## src/rtl/radar_cpi_sequencer_if.sv

```systemverilog
// Control/status bundle between the CPI sequencer and its controller.
// The controller drives start/stop/continuous; the sequencer drives timing.
interface radar_cpi_sequencer_if #(
  parameter int CNT_W  = 12,
  parameter int PIDX_W = 4
);
  logic              start;
  logic              stop;
  logic              continuous;
  logic              busy;
  logic              tx_en;
  logic              pulse_start;
  logic              rx_gate;
  logic [CNT_W-1:0]  range_bin;
  logic [PIDX_W-1:0] pulse_idx;
  logic              start_flag;
  logic              rec_flag;
  logic              cpi_done;

  modport master (
    output start, stop, continuous,
    input  busy, tx_en, pulse_start, rx_gate, range_bin, pulse_idx,
           start_flag, rec_flag, cpi_done
  );

  modport slave (
    input  start, stop, continuous,
    output busy, tx_en, pulse_start, rx_gate, range_bin, pulse_idx,
           start_flag, rec_flag, cpi_done
  );
endinterface

```

## src/rtl/radar_cpi_sequencer.sv

```systemverilog
// CPI sequencer: walks PRF_N pulse repetition intervals and produces the
// transmit window, range gate, range/pulse indices and MTI framing strobes.
// Control inputs are registered once; every FSM decision uses that registered
// view, so a start seen on edge N enters RUN on edge N+1.
// All outputs are the registered image of the count the FSM moves to.
module radar_cpi_sequencer #(
  parameter int PRF_N        = 16,
  parameter int PRI_CYCLES   = 1024,
  parameter int PULSE_CYCLES = 256,
  parameter int RX_DELAY     = 256,
  parameter int GATE_LEN     = 512,
  parameter int CNT_W        = 12,
  parameter int PIDX_W       = 4
) (
  input  logic                   clk,
  input  logic                   rst,
  radar_cpi_sequencer_if.slave   bus
);

  // Illegal configurations are rejected at elaboration.
  if (PRF_N < 2) begin : g_chk_prf
    $error("PRF_N must be at least 2");
  end
  if (RX_DELAY < PULSE_CYCLES) begin : g_chk_rxd
    $error("RX_DELAY must be >= PULSE_CYCLES");
  end
  if (RX_DELAY + GATE_LEN > PRI_CYCLES) begin : g_chk_gate
    $error("RX_DELAY + GATE_LEN must fit inside PRI_CYCLES");
  end
  if (PRI_CYCLES > (1 << CNT_W)) begin : g_chk_cntw
    $error("CNT_W too narrow for PRI_CYCLES");
  end
  if ((1 << PIDX_W) < PRF_N) begin : g_chk_pidxw
    $error("PIDX_W too narrow for PRF_N");
  end
  if (PULSE_CYCLES < 1 || GATE_LEN < 1) begin : g_chk_len
    $error("PULSE_CYCLES and GATE_LEN must be positive");
  end

  localparam logic [CNT_W-1:0]  PRI_LAST   = CNT_W'(PRI_CYCLES - 1);
  localparam logic [CNT_W-1:0]  TX_END     = CNT_W'(PULSE_CYCLES);
  localparam logic [CNT_W-1:0]  GATE_FIRST = CNT_W'(RX_DELAY);
  localparam logic [CNT_W-1:0]  GATE_LAST  = CNT_W'(RX_DELAY + GATE_LEN - 1);
  localparam logic [PIDX_W-1:0] PIDX_LAST  = PIDX_W'(PRF_N - 1);

  typedef enum logic [1:0] {IDLE, RUN, DONE} state_t;

  state_t            state, nxt_state;
  logic [CNT_W-1:0]  pri_cnt, nxt_cnt;
  logic [PIDX_W-1:0] pidx, nxt_pidx;
  logic              stop_lat, nxt_lat;
  logic              start_q, stop_q, cont_q;
  logic              stop_any;

  logic              busy_r, tx_en_r, pulse_start_r, rx_gate_r;
  logic [CNT_W-1:0]  range_bin_r;
  logic [PIDX_W-1:0] pulse_idx_r;
  logic              start_flag_r, rec_flag_r, cpi_done_r;

  // Image of the next count, used to build the registered outputs.
  logic              nxt_run, nxt_gated;

  assign stop_any  = stop_lat | stop_q;
  assign nxt_run   = (nxt_state == RUN);
  assign nxt_gated = nxt_run && (nxt_cnt >= GATE_FIRST) && (nxt_cnt <= GATE_LAST);

  // Next-state decode: PRI counting, pulse stepping, stop handling at PRI boundary.
  always_comb begin
    nxt_state = state;
    nxt_cnt   = pri_cnt;
    nxt_pidx  = pidx;
    nxt_lat   = stop_lat;
    case (state)
      IDLE: begin
        nxt_lat = 1'b0;
        if (start_q && !stop_q) begin
          nxt_state = RUN;
          nxt_cnt   = '0;
          nxt_pidx  = '0;
        end
      end
      RUN: begin
        nxt_lat = stop_any;
        if (pri_cnt == PRI_LAST) begin
          nxt_cnt = '0;
          if (stop_any) begin
            // Aborted CPI: no cpi_done, indices clear.
            nxt_state = IDLE;
            nxt_pidx  = '0;
            nxt_lat   = 1'b0;
          end else if (pidx == PIDX_LAST) begin
            nxt_state = DONE;
            nxt_pidx  = '0;
          end else begin
            nxt_pidx = pidx + 1'b1;
          end
        end else begin
          nxt_cnt = pri_cnt + 1'b1;
        end
      end
      DONE: begin
        nxt_lat  = 1'b0;
        nxt_cnt  = '0;
        nxt_pidx = '0;
        // Back-to-back CPIs leave exactly one DONE clock between them.
        nxt_state = (cont_q && !stop_q) ? RUN : IDLE;
      end
      default: begin
        nxt_state = IDLE;
        nxt_cnt   = '0;
        nxt_pidx  = '0;
        nxt_lat   = 1'b0;
      end
    endcase
  end

  // FSM state, input sampling and registered timing outputs.
  always_ff @(posedge clk or negedge rst) begin
    if (!rst) begin
      state         <= IDLE;
      pri_cnt       <= '0;
      pidx          <= '0;
      stop_lat      <= 1'b0;
      start_q       <= 1'b0;
      stop_q        <= 1'b0;
      cont_q        <= 1'b0;
      busy_r        <= 1'b0;
      tx_en_r       <= 1'b0;
      pulse_start_r <= 1'b0;
      rx_gate_r     <= 1'b0;
      range_bin_r   <= '0;
      pulse_idx_r   <= '0;
      start_flag_r  <= 1'b0;
      rec_flag_r    <= 1'b0;
      cpi_done_r    <= 1'b0;
    end else begin
      // start is only armed while idle, so a start during RUN/DONE is dropped.
      start_q       <= bus.start && (state == IDLE);
      stop_q        <= bus.stop;
      cont_q        <= bus.continuous;
      state         <= nxt_state;
      pri_cnt       <= nxt_cnt;
      pidx          <= nxt_pidx;
      stop_lat      <= nxt_lat;
      busy_r        <= nxt_run;
      tx_en_r       <= nxt_run && (nxt_cnt < TX_END);
      pulse_start_r <= nxt_run && (nxt_cnt == '0);
      start_flag_r  <= nxt_run && (nxt_cnt == '0) && (nxt_pidx == '0);
      rx_gate_r     <= nxt_gated;
      range_bin_r   <= nxt_gated ? (nxt_cnt - GATE_FIRST) : '0;
      rec_flag_r    <= nxt_run && (nxt_cnt == GATE_LAST);
      pulse_idx_r   <= nxt_run ? nxt_pidx : '0;
      cpi_done_r    <= (nxt_state == DONE);
    end
  end

  assign bus.busy        = busy_r;
  assign bus.tx_en       = tx_en_r;
  assign bus.pulse_start = pulse_start_r;
  assign bus.rx_gate     = rx_gate_r;
  assign bus.range_bin   = range_bin_r;
  assign bus.pulse_idx   = pulse_idx_r;
  assign bus.start_flag  = start_flag_r;
  assign bus.rec_flag    = rec_flag_r;
  assign bus.cpi_done    = cpi_done_r;

endmodule

```

## src/flat_wrapper.sv

```systemverilog
// flat-port wrapper written by rule: the top's interface ports become plain ports
module radar_cpi_sequencer_flat 
#(
  parameter int PRF_N        = 16,
  parameter int PRI_CYCLES   = 1024,
  parameter int PULSE_CYCLES = 256,
  parameter int RX_DELAY     = 256,
  parameter int GATE_LEN     = 512,
  parameter int CNT_W        = 12,
  parameter int PIDX_W       = 4
)
  (clk, rst, bus_start, bus_stop, bus_continuous, bus_busy, bus_tx_en, bus_pulse_start, bus_rx_gate, bus_range_bin, bus_pulse_idx, bus_start_flag, bus_rec_flag, bus_cpi_done);
  radar_cpi_sequencer_if #(.CNT_W(CNT_W), .PIDX_W(PIDX_W)) bus_i ();
  input  logic clk;
  input  logic rst;
  input wire logic [$bits(bus_i.start)-1:0] bus_start;
  input wire logic [$bits(bus_i.stop)-1:0] bus_stop;
  input wire logic [$bits(bus_i.continuous)-1:0] bus_continuous;
  output wire logic [$bits(bus_i.busy)-1:0] bus_busy;
  output wire logic [$bits(bus_i.tx_en)-1:0] bus_tx_en;
  output wire logic [$bits(bus_i.pulse_start)-1:0] bus_pulse_start;
  output wire logic [$bits(bus_i.rx_gate)-1:0] bus_rx_gate;
  output wire logic [$bits(bus_i.range_bin)-1:0] bus_range_bin;
  output wire logic [$bits(bus_i.pulse_idx)-1:0] bus_pulse_idx;
  output wire logic [$bits(bus_i.start_flag)-1:0] bus_start_flag;
  output wire logic [$bits(bus_i.rec_flag)-1:0] bus_rec_flag;
  output wire logic [$bits(bus_i.cpi_done)-1:0] bus_cpi_done;
  assign bus_i.start = bus_start;
  assign bus_i.stop = bus_stop;
  assign bus_i.continuous = bus_continuous;
  assign bus_busy = bus_i.busy;
  assign bus_tx_en = bus_i.tx_en;
  assign bus_pulse_start = bus_i.pulse_start;
  assign bus_rx_gate = bus_i.rx_gate;
  assign bus_range_bin = bus_i.range_bin;
  assign bus_pulse_idx = bus_i.pulse_idx;
  assign bus_start_flag = bus_i.start_flag;
  assign bus_rec_flag = bus_i.rec_flag;
  assign bus_cpi_done = bus_i.cpi_done;
  radar_cpi_sequencer #(.PRF_N(PRF_N), .PRI_CYCLES(PRI_CYCLES), .PULSE_CYCLES(PULSE_CYCLES), .RX_DELAY(RX_DELAY), .GATE_LEN(GATE_LEN), .CNT_W(CNT_W), .PIDX_W(PIDX_W)) u_core (.clk(clk), .rst(rst), .bus(bus_i));
endmodule
```

## config.mk

```make
export PLATFORM = asap7
export DESIGN_NAME = radar_cpi_sequencer_flat
export DESIGN_NICKNAME = d
export VERILOG_FILES = /design/src/rtl/radar_cpi_sequencer_if.sv /design/src/rtl/radar_cpi_sequencer.sv /design/src/flat_wrapper.sv
export SDC_FILE = /design/constraint.sdc
export NUM_CORES = 1
export LEC_CHECK = 0
export ABC_AREA = 1
export BUFFER_PORTS_ARGS = -buffer_cell BUFx2_ASAP7_75t_R
export CAP_MARGIN = 10
export CORE_ASPECT_RATIO = 0.7
export CORE_UTILIZATION = 58
export CORNER = BC
export CTS_CLUSTER_DIAMETER = 10
export DETAILED_ROUTE_END_ITERATION = 6
export MAX_ROUTING_LAYER = M5
export PLACE_DENSITY = 0.87
export REMOVE_ABC_BUFFERS = 1
export SYNTH_ARGS = -nofsm -noshare
export SYNTH_HDL_FRONTEND = slang
export SYNTH_SLANG_ARGS = --single-unit
```

## constraint.sdc

```tcl
# times in ps, capacitances in fF
create_clock -name clk -period 320 [get_ports clk]
set_clock_uncertainty 15 [all_clocks]
set_input_delay 96 -clock clk [delete_from_list [all_inputs] [get_ports clk]]
set_output_delay 96 -clock clk [all_outputs]
set_load 10 [all_outputs]
```

==> results of run 1 <==
==> cells in the mapped netlist (2+ instances only) <==
master / instances
INVx1: 46
DFFASRHQNx1: 40
NOR2x1: 36
NAND2x1: 31
AND2x2: 16
OAI21x1: 16
AOI21x1: 7
NOR3x1: 5
AND3x1: 4
BUFx2: 4
NAND3x1: 4
NOR2x2: 4
AO21x1: 3
NAND2x2: 3
XOR2x2: 3
OA21x2: 2
OAI22x1: 2
OR2x2: 2
==> through the flow <==
step	utilization [%]	total power (W)	hold WS (ps)	area, um^2
6_report	71.06	0.0005000	34.30	37.38
5_1_grt	71.06	0.0005178	35.04	37.38
4_1_cts	71.06	0.0005008	34.40	37.38
3_5_place_dp	69.76	0.0003972	34.61	36.70
3_3_place_gp	69.76	0.0003953	34.87	36.70
2_1_floorplan	-	0.0003708	31.25	33.58
==> power breakdown <==
part	switching [W]	internal, W	total (W)	leakage, nW
logic	0.000141	0.0000652	0.000206	12.9
registers	0.0000302	0.000158	0.000188	4.21
clock network	0.0000616	0.0000443	0.000106	0.511
==> layer usage <==
metal  part of all wire (%)  up-vias  routed length, um
M2                       42     1087                206
M5                      2.0        0                 10
M7                        0        -                  0
M6                        0        0                  0
M3                       44      120                218
M1                        -      790                  -
M4                       12       19                 57
==> cell families after synthesis <==
kind of cell | after synthesis | share of synthesized area, %
flops | 40 | 47.06
xor+xnor | 3 | 1.493
buf+inv | 53 | 8.054
simple gates | 107 | 32.44
compound gates | 30 | 10.68
other cells | 2 | 0.2715
==> cell type report <==
class                      instances  area (um^2)  area share, %
clock inverter                     1      0.08748         0.2340
inverter                          48        2.158          5.772
multi-input combinational        140        14.38          38.46
sequential                        40        15.16          40.56
clock buffer                       6       0.5978          1.599
tap                               44        1.283          3.432
timing repair buffer              25        1.837          4.914
tie                               43        1.881          5.031
==> how the worst min path moves through the flow <==
stage / slack, ps / startpoint / cells after the start / end
finish: 34 / u_core.pri_cnt[4] / 1 / u_core.pri_cnt[4]
global placement: 35 / u_core.pri_cnt[4] / 1 / u_core.pri_cnt[4]
floorplan: 31 / u_core.pri_cnt[4] / 1 / u_core.pri_cnt[4]
global route: 35 / bus_stop / 1 / u_core.stop_q
detailed placement: 35 / u_core.pri_cnt[4] / 1 / u_core.pri_cnt[4]
CTS: 34 / u_core.pri_cnt[4] / 1 / u_core.pri_cnt[4]
==> flip-flops by register name, summed over array words and instances, names as in the netlist, 4 cells and up <==
signal                count
u_core.bus.range_bin      9
u_core.pidx               4
u_core.bus.pulse_idx      4
u_core.pri_cnt           12
==> summary.md, run 1 <==
| Metric | Value |
|---|---|
| GPL Wtd Cong | `0.5996` |
| RSZ-0062 raised after global routing | `no` |
| # resized after CTS | `0` |
| Vias in the first global route | `1837` |
| Synth area leader | `DFFASRHQNx1` |
| Setup tns final | `0 ps` |
| Number of synthesized register bits | `40` |
| CTS tree | `done` |
| M2 Usage GRT | `19.15%` |
| Slowest stage delay, CP | `59 ps` |
| Critical Path Start | `u_core.bus.busy` |
| Max-slew headroom | `56.67%` |
| Setup slack after layout | `45.54 ps` |
| DR iter-0 viols | `37` |
| Synth Area per Inst | `0.1371 um^2` |
| Hold Fails Final Rpt | `0` |
| # Max-Cap Violations | `0` |
| Critical setup path kind | `reg2reg` |
| Status | `completed` |
| TritonCTS buffer count | `5` |
| Largest net degree at the start of global routing | `41` |
| Max FO, Critical Path | `9` |
| Via Count | `2016` |
| Synth Cell Area | `32.22 um^2` |
| HP Class | `reg2reg` |
| Core ar. | `52.60 um^2` |
| Clock root cell | `BUFx2` |
| Area delta synth->final | `16.02%` |
| Post-Place Cells | `340` |
| Netlist cell types | `25` |
| Buffers and inverters on the worst path | `2` |
| First-pass iteration count of the detailed router | `2` |
| Routed vias/inst | `5.810` |
| Final nets | `308` |
| Worst Path Required | `332 ps` |
| Clock Latency Late Sink | `39 ps` |
| Die footprint | `89.84 um^2` |
| Htree depth | `2` |
| GRT Resource Usage Total | `9.665%` |
| Antenna Diode Count | `0` |
| Worst setup path end | `u_core.bus.range_bin[0]` |
| Reg-to-Reg Start | `u_core.bus.busy` |
| Number of stages on the worst setup path | `9` |
| Post-synthesis cell count | `235` |
| Longest Clk Path Bufs | `2` |
| ANT nets after route | `0` |
| CTS Hold Bufs | `0` |
| Clock sink count | `40` |
| Most frequent cells in the layout | `INVx1, DFFASRHQNx1, TIEHIx1` |
| CP endpoint kind | `flip-flop` |
| DRC | `0` |
| Die X | `10.91 um` |
| Fillers | `268` |
| Num rows | `22` |
| GR peak layer | `M2` |
| R2R depth | `9` |
| I/O Buffers | `24` |
| M3 Track Usage GR | `13.06%` |
| Synth Flop Type | `DFFASRHQNx1` |
| Post-CTS Setup Bufs | `0` |
| Grt M4 use | `2.381%` |
| Post-synth top area share | `47.06%` |
| YS warnings | `1` |
| Total length of routed wires | `493 um` |
| Register-to-register setup slack | `46 ps` |
| Top post-synthesis cells by area | `DFFASRHQNx1, NOR2x1, NAND2x1` |
| Commonest non-fill, non-tap cell in the layout | `INVx1` |
| Setup-failing EPs final | `0` |
| Num ports | `28` |
| First-pass GRT wire length | `854 um` |
| Critical path's slowest cell | `DFFASRHQNx1` |
| Most frequent CP cell | `NAND2x1` |
| Final Critical Period | `274.5 ps` |
| Fmax | `3644 MHz` |
| Post-synth ARST share | `100.0%` |
| PwrDens | `13380 mW/mm^2` |
| WL/cell | `1.421 um` |
| Die span in y | `8.236 um` |
| Slew @ Worst Pin | `138.6 ps` |
| Initial Utilization | `61.25%` |
| Detailed placement HPWL | `392.7 um` |
| Peak supply drop | `5.550 mV` |
| Startpoint class of the critical path | `flip-flop` |
| Crit-path cells | `NAND2x1 -> AO21x1 -> INVx4 -> NAND2x1 -> OAI21x1 -> INVx1 -> XOR2x2 -> NOR2x2 -> AND2x2` |
| Pre-CTS setup slack | `52.69 ps` |
| Layout cell share with drive strength beyond 1 | `21.12%` |
| R2r endpoint | `u_core.bus.range_bin[0]` |
| Arrival @ worst endpoint | `286 ps` |
| Fin cells | `347` |
| Slew Limit Fails | `0` |
| Clock transition at path regs | `27 ps` |
| Crit path max-delay family | `simple AND/OR/NAND/NOR gates` |
| Final period util | `85.77%` |
| Register area share after synthesis | `47.06%` |
| Grt total ovfl | `0` |
| Leakage | `17.62 nW` |
Note: power is estimated with default switching activity, not from simulation.
==> run 2, diff against run 1 <==
Settings changed: CELL_PAD_IN_SITES_DETAIL_PLACEMENT set to 1, CELL_PAD_IN_SITES_GLOBAL_PLACEMENT set to 1, CORE_UTILIZATION 58 to 47, SLEW_MARGIN set to 20.
==> run 2 against run 1 <==
- setup slack gained 10 ps
- clock power about the same
- final cell count grew 2.3%
- global-route usage is 0.44 points lower
- combinational power is essentially flat
- sequential share of layout area is 0.31 points lower
- hold slack better by 1.1 ps
==> summary.md, run 2 (synthesized netlist as in run 1, its figures left out) <==
| Metric | Value |
|---|---|
| Status | `completed (unchanged)` |
| Final nets | `309 (was 308)` |
| Slew Limit Fails | `0 (unchanged)` |
| Fin cells | `355 (was 347)` |
| ANT nets after route | `0 (unchanged)` |
| WL M2 | `239 um (was 206 um)` |
| Routed vias/inst | `5.679 (was 5.810)` |
| Clock sink count | `40 (unchanged)` |
| Largest Register | `u_core.pri_cnt (unchanged)` |
| Num rows | `25 (was 22)` |
| Slowest stage delay, CP | `62 ps (was 59 ps)` |
| TritonCTS buffer count | `5 (unchanged)` |
| DR iter-0 viols | `22 (was 37)` |
| Hold Fails Final Rpt | `0 (unchanged)` |
| Area delta synth->final | `16.92% (was 16.02%)` |
| Clock Latency Late Sink | `41 ps (was 39 ps)` |
| Critical path's slowest cell | `DFFASRHQNx1 (unchanged)` |
| CTS Hold Bufs | `0 (unchanged)` |
| Htree depth | `2 (unchanged)` |
| CP endpoint kind | `flip-flop (unchanged)` |
| WL/cell | `1.561 um (was 1.421 um)` |
| GRT Resource Usage Total | `9.224% (was 9.665%)` |
| Most frequent cells in the layout | `INVx1, DFFASRHQNx1, TIEHIx1 (unchanged)` |
| Total length of routed wires | `554 um (was 493 um)` |
| Antenna Diode Count | `0 (unchanged)` |
| First-pass GRT wire length | `931 um (was 854 um)` |
| HP Class | `reg2reg (unchanged)` |
| Layout cell share with drive strength beyond 1 | `21.64% (was 21.12%)` |
| Reg-to-Reg Start | `u_core.pri_cnt[0] (was u_core.bus.busy)` |
| Final period util | `82.63% (was 85.77%)` |
| Leakage | `17.74 nW (was 17.62 nW)` |
| Longest Clk Path Bufs | `2 (unchanged)` |
| Clock transition at path regs | `30 ps (was 27 ps)` |
| Largest net degree at the start of global routing | `41 (unchanged)` |
| RSZ-0062 raised after global routing | `no (unchanged)` |
| M3 wire len | `242 um (was 218 um)` |
| Min-Delay Startpoint | `u_core.pri_cnt[4] (unchanged)` |
| Arrival @ worst endpoint | `279 ps (was 286 ps)` |
| GPL Wtd Cong | `0.5883 (was 0.5996)` |
| Die span in y | `8.927 um (was 8.236 um)` |
| Buffers and inverters on the worst path | `0 (was 2)` |
| Number of flip-flops in the largest register | `12 (unchanged)` |
| Core ar. | `66.34 um^2 (was 52.60 um^2)` |
| Initial Utilization | `48.57% (was 61.25%)` |
| # resized after CTS | `0 (unchanged)` |
| Max Used Layer | `M5 (unchanged)` |
| DRC | `0 (unchanged)` |
| Startpoint class of the critical path | `flip-flop (unchanged)` |
| Crit path max-delay family | `simple AND/OR/NAND/NOR gates (unchanged)` |
| Fmax | `3782 MHz (was 3644 MHz)` |
| Final Critical Period | `264.4 ps (was 274.5 ps)` |
| Num ports | `28 (unchanged)` |
| Detailed placement HPWL | `435 um (was 392.7 um)` |
| Max-slew headroom | `57.06% (was 56.67%)` |
| I/O Buffers | `24 (unchanged)` |
| Slew @ Worst Pin | `137.4 ps (was 138.6 ps)` |
| Critical Path Start | `u_core.pri_cnt[0] (was u_core.bus.busy)` |
| Setup tns final | `0 ps (unchanged)` |
| Worst Path Required | `334 ps (was 332 ps)` |
| Post-CTS Setup Bufs | `0 (unchanged)` |
| # Max-Cap Violations | `0 (unchanged)` |
| Die footprint | `106.2 um^2 (was 89.84 um^2)` |
| First-pass iteration count of the detailed router | `3 (was 2)` |
| Fillers | `493 (was 268)` |
| Crit-path cells | `NOR2x2 -> NAND2x2 -> NOR3x1 -> NOR2x1 -> NOR3x1 -> NOR2x1 -> NAND2x1 -> NOR2x2 -> AND2x2 (was NAND2x1 -> AO21x1 -> INVx4 -> NAND2x1 -> OAI21x1 -> INVx1 -> XOR2x2 -> NOR2x2 -> AND2x2)` |
| CTS tree | `done (unchanged)` |
| Setup-failing EPs final | `0 (unchanged)` |
| Clock root cell | `BUFx2 (unchanged)` |
| PwrDens | `13310 mW/mm^2 (was 13380 mW/mm^2)` |
| Grt total ovfl | `0 (unchanged)` |
| Max FO, Critical Path | `9 (unchanged)` |
| Critical setup path kind | `reg2reg (unchanged)` |
| Vias in the first global route | `1975 (was 1837)` |
| Die X | `11.90 um (was 10.91 um)` |
| DR WL M4 | `57 um (unchanged)` |
| Peak supply drop | `4.043 mV (was 5.550 mV)` |
| Via Count | `2016 (unchanged)` |
| Post-Place Cells | `347 (was 340)` |
| Commonest non-fill, non-tap cell in the layout | `INVx1 (unchanged)` |
run 2: per-stage QoR:
stage               util, %  cell area (um^2)  total power, W  setup slack (ps)  hold slack, ps
CTS                   56.79             37.67       0.0005058             55.96           34.95
detailed placement    55.71             36.96       0.0003996             59.50           35.64
global placement      55.71             36.96       0.0003972             64.53           36.13
finish                56.79             37.67       0.0005016             55.60           35.37
global route          56.79             37.67       0.0005216             46.76           32.23
floorplan                 -             33.58       0.0003708             59.37           31.25
run 2: worst reg2reg max path: stages (launching register included):
cell and delay [ps]:
DFFASRHQNx1 62, NOR2x2 24, NAND2x2 23, NOR3x1 30, NOR2x1 17, NOR3x1 14, NOR2x1 19, NAND2x1 14
NOR2x2 17, AND2x2 19
run 2: final timing paths:
kind,slack (ps),depth (start not counted),endpoint
worst max-delay path,56,9,u_core.bus.range_bin[3]
worst min-delay path,35,1,u_core.pri_cnt[4]
worst max register to register,56,9,u_core.bus.range_bin[3]
worst min register to register,35,1,u_core.pri_cnt[4]
max in group asynchronous,201,1,u_core.cont_q
min in group asynchronous,58,1,u_core.pri_cnt[1]
run 2: cell type report:
class	count	area (um^2)	area share (%)
clock buffers	6	0.5395	1.432
clock inverters	2	0.1750	0.4644
inverters	48	2.158	5.728
multi-input cells	140	14.38	38.16
flip-flops and latches	40	15.16	40.25
well taps	50	1.458	3.870
tie cells	43	1.881	4.992
repair buffers	26	1.925	5.108
run 2: report_power, final:
| part | internal, W | total (W) | switching, W |
|---|---|---|---|
| Clock | 0.0000395 | 0.000107 | 0.0000672 |
| Combinational | 0.0000659 | 0.000207 | 0.000141 |
| Sequential | 0.000158 | 0.000188 | 0.0000307 |
run 2: per-layer routing:
metal  vias to the layer above  global-route usage (%)
M7                           -                       -
M6                           0                       -
M5                           0                   2.273
M4                          20                   2.384
M3                          99                   12.69
M2                        1104                   17.64
M1                         793                       -
==> run 3, diff against run 2 <==
Clock period 320 ps to 270 ps, I/O delays scaled along.
==> run 3 against run 2 <==
- register-to-register slack got worse by 43 ps
- hold slack got worse by 13 ps
- sequential power rose by 17%
==> summary.md, run 3 (synthesized netlist as in run 1, its figures left out) <==
| Metric | Value |
|---|---|
| Grt total ovfl | `0 (unchanged)` |
| ANT nets after route | `0 (unchanged)` |
| Critical path's slowest cell | `DFFASRHQNx1 (unchanged)` |
| CP endpoint kind | `flip-flop (unchanged)` |
| Sw frac | `48.51% (was 47.56%)` |
| Min-Delay Startpoint | `bus_stop (was u_core.pri_cnt[4])` |
| Slew @ Worst Pin | `138.5 ps (was 137.4 ps)` |
| Crit-path cells | `NOR2x2 -> NAND2x2 -> NOR2x2 -> NAND2x2 -> NAND2x1 -> OAI21x1 -> NAND2x1 -> NAND2x1 -> NOR2x2 -> AND2x2 (was NOR2x2 -> NAND2x2 -> NOR3x1 -> NOR2x1 -> NOR3x1 -> NOR2x1 -> NAND2x1 -> NOR2x2 -> AND2x2)` |
| R2r endpoint | `u_core.bus.range_bin[5] (was u_core.bus.range_bin[3])` |
| Largest net degree at the start of global routing | `41 (unchanged)` |
| Longest Clk Path Bufs | `2 (unchanged)` |
| Clock sink count | `40 (unchanged)` |
| Area delta synth->final | `17.28% (was 16.92%)` |
| Commonest non-fill, non-tap cell in the layout | `INVx1 (unchanged)` |
| Max-slew headroom | `56.73% (was 57.06%)` |
| Initial Utilization | `48.57% (unchanged)` |
| Setup-failing EPs final | `0 (unchanged)` |
| Psw | `0.0002814 W (was 0.0002386 W)` |
| Hold Fails Final Rpt | `0 (unchanged)` |
| Largest Register | `u_core.pri_cnt (unchanged)` |
| Clock share of power | `18.0% (was 21.3%)` |
| Layout cell share with drive strength beyond 1 | `22.15% (was 21.64%)` |
| Antenna Diode Count | `0 (unchanged)` |
| Num rows | `25 (unchanged)` |
| Hold depth | `1 (unchanged)` |
| CTS Hold Bufs | `0 (unchanged)` |
| Leakage | `17.96 nW (was 17.74 nW)` |
| Slew Limit Fails | `0 (unchanged)` |
| Hold Path End | `u_core.stop_q (was u_core.pri_cnt[4])` |
| # resized after CTS | `0 (unchanged)` |
| Final nets | `312 (was 309)` |
| Setup tns final | `0 ps (unchanged)` |
| Die X | `11.90 um (unchanged)` |
| Final Critical Period | `256.9 ps (was 264.4 ps)` |
| Post-CTS Setup Bufs | `0 (unchanged)` |
| Buffers and inverters on the worst path | `0 (unchanged)` |
| Arrival @ worst endpoint | `279 ps (about the same)` |
| # Max-Cap Violations | `0 (unchanged)` |
| Number of flip-flops in the largest register | `12 (unchanged)` |
| PwrDens | `15350 mW/mm^2 (was 13310 mW/mm^2)` |
| Reg-to-Reg Start | `u_core.pri_cnt[1] (was u_core.pri_cnt[0])` |
| I/O Buffers | `24 (unchanged)` |
| Startpoint class of the critical path | `flip-flop (unchanged)` |
| Total length of routed wires | `562 um (was 554 um)` |
| Worst Path Required | `292 ps (was 334 ps)` |
| Htree depth | `2 (unchanged)` |
| Fmax | `3892 MHz (was 3782 MHz)` |
| Clock transition at path regs | `26 ps (was 30 ps)` |
| DRC | `0 (unchanged)` |
| Pint | `0.0002987 W (was 0.0002630 W)` |
| Die span in y | `8.927 um (unchanged)` |
| First-pass GRT wire length | `953 um (was 931 um)` |
| Post-Place Cells | `350 (was 347)` |
| R2R depth | `10 (was 9)` |
| DR iter-0 viols | `26 (was 22)` |
| Sequential power share | `37.9% (was 37.6%)` |
| Critical setup path kind | `reg2reg (unchanged)` |
| Most frequent cells in the layout | `INVx1, DFFASRHQNx1, TIEHIx1 (unchanged)` |
| HP Class | `in2reg (was reg2reg)` |
| Final period util | `95.16% (was 82.63%)` |
| CTS tree | `done (unchanged)` |
| TritonCTS buffer count | `5 (unchanged)` |
| Die footprint | `106.2 um^2 (unchanged)` |
| Status | `completed (unchanged)` |
| Clock root cell | `BUFx2 (unchanged)` |
| Max FO, Critical Path | `9 (unchanged)` |
| Num ports | `28 (unchanged)` |
| Core ar. | `66.34 um^2 (unchanged)` |
| RSZ-0062 raised after global routing | `no (unchanged)` |
| Slowest stage delay, CP | `57 ps (was 62 ps)` |
| WL/cell | `1.574 um (was 1.561 um)` |
| First-pass iteration count of the detailed router | `4 (was 3)` |
| Crit path max-delay family | `simple AND/OR/NAND/NOR gates (unchanged)` |
| Detailed placement HPWL | `459.8 um (was 435 um)` |
| Fin cells | `357 (was 355)` |
| Via Count | `2017 (was 2016)` |
| Register-to-register setup slack | `13 ps (was 56 ps)` |
| Vias in the first global route | `1983 (was 1975)` |
| Routed vias/inst | `5.650 (was 5.679)` |
| GRT Resource Usage Total | `9.415% (was 9.224%)` |
| Combinational Power Share | `44.1% (was 41.2%)` |
| Fillers | `517 (was 493)` |
| Peak supply drop | `3.465 mV (was 4.043 mV)` |
| Clock Latency Late Sink | `41 ps (about the same)` |
| GPL Wtd Cong | `0.5578 (was 0.5883)` |
[run 3: changes by cell type in the layout (fill, tap and decap cells not counted)]
| cell | before | now |
|---|---|---|
| BUFx3 | 2 | 4 |
| BUFx6f | 0 | 1 |
| BUFx8 | 1 | 0 |
| INVx3 | 0 | 2 |
| INVx4 | 3 | 1 |
[run 3: through the flow]
step	hold WS [ps]	total power (W)	utilization, %	setup WS [ps]	cell area [um^2]
after floorplan	31.25	0.0004395	-	9.372	33.58
after global placement	34.44	0.0004771	56.20	24.10	37.28
after detailed placement	36.07	0.0004819	56.20	17.01	37.28
after CTS	21.48	0.0005833	56.97	13.24	37.79
after global routing	19.15	0.0006036	56.97	3.286	37.79
final	22.70	0.0005801	56.97	13.08	37.79
[run 3: worst max-delay path by stage]
| stage | from | endpoint | slack [ps] | cells after the start |
|---|---|---|---|---|
| 2_1_floorplan | u_core.bus.cpi_done | u_core.bus.range_bin[4] | 9 | 8 |
| 3_3_place_gp | u_core.pri_cnt[1] | u_core.bus.range_bin[7] | 24 | 10 |
| 3_5_place_dp | u_core.pri_cnt[1] | u_core.bus.range_bin[1] | 17 | 10 |
| 4_1_cts | u_core.pri_cnt[1] | u_core.bus.range_bin[7] | 13 | 10 |
| 5_1_grt | u_core.pri_cnt[1] | u_core.bus.range_bin[4] | 3 | 10 |
| 6_report | u_core.pri_cnt[1] | u_core.bus.range_bin[5] | 13 | 10 |
[run 3: power by group through the flow]
stage               clock [W]  sequential, W  combinational [W]
finish               0.000104       0.000220           0.000256
global route         0.000112       0.000221           0.000270
CTS                  0.000106       0.000220           0.000258
detailed placement          0       0.000225           0.000257
global placement            0       0.000224           0.000253
floorplan                   0       0.000224           0.000215
[run 3: routing by layer]
metal | routed length [um] | global-route usage, % | part of all wire [%] | vias to the layer above
M7 | 0 | - | 0 | -
M6 | 0 | - | 0 | 0
M5 | 13 | 2.151 | 2.3 | 0
M4 | 60 | 2.614 | 11 | 21
M3 | 241 | 12.51 | 43 | 94
M2 | 246 | 18.49 | 44 | 1104
M1 | - | - | - | 798
[run 3: area by class of cell]
class                      instances  area (um^2)  area share [%]
multi-input combinational        140        14.38           38.04
timing repair buffer              29        2.245           5.941
tie                               43        1.881           4.977
clock buffer                       5       0.3645          0.9645
tap                               50        1.458           3.858
clock inverter                     2       0.1458          0.3858
sequential                        40        15.16           40.12
inverter                          48        2.158           5.710
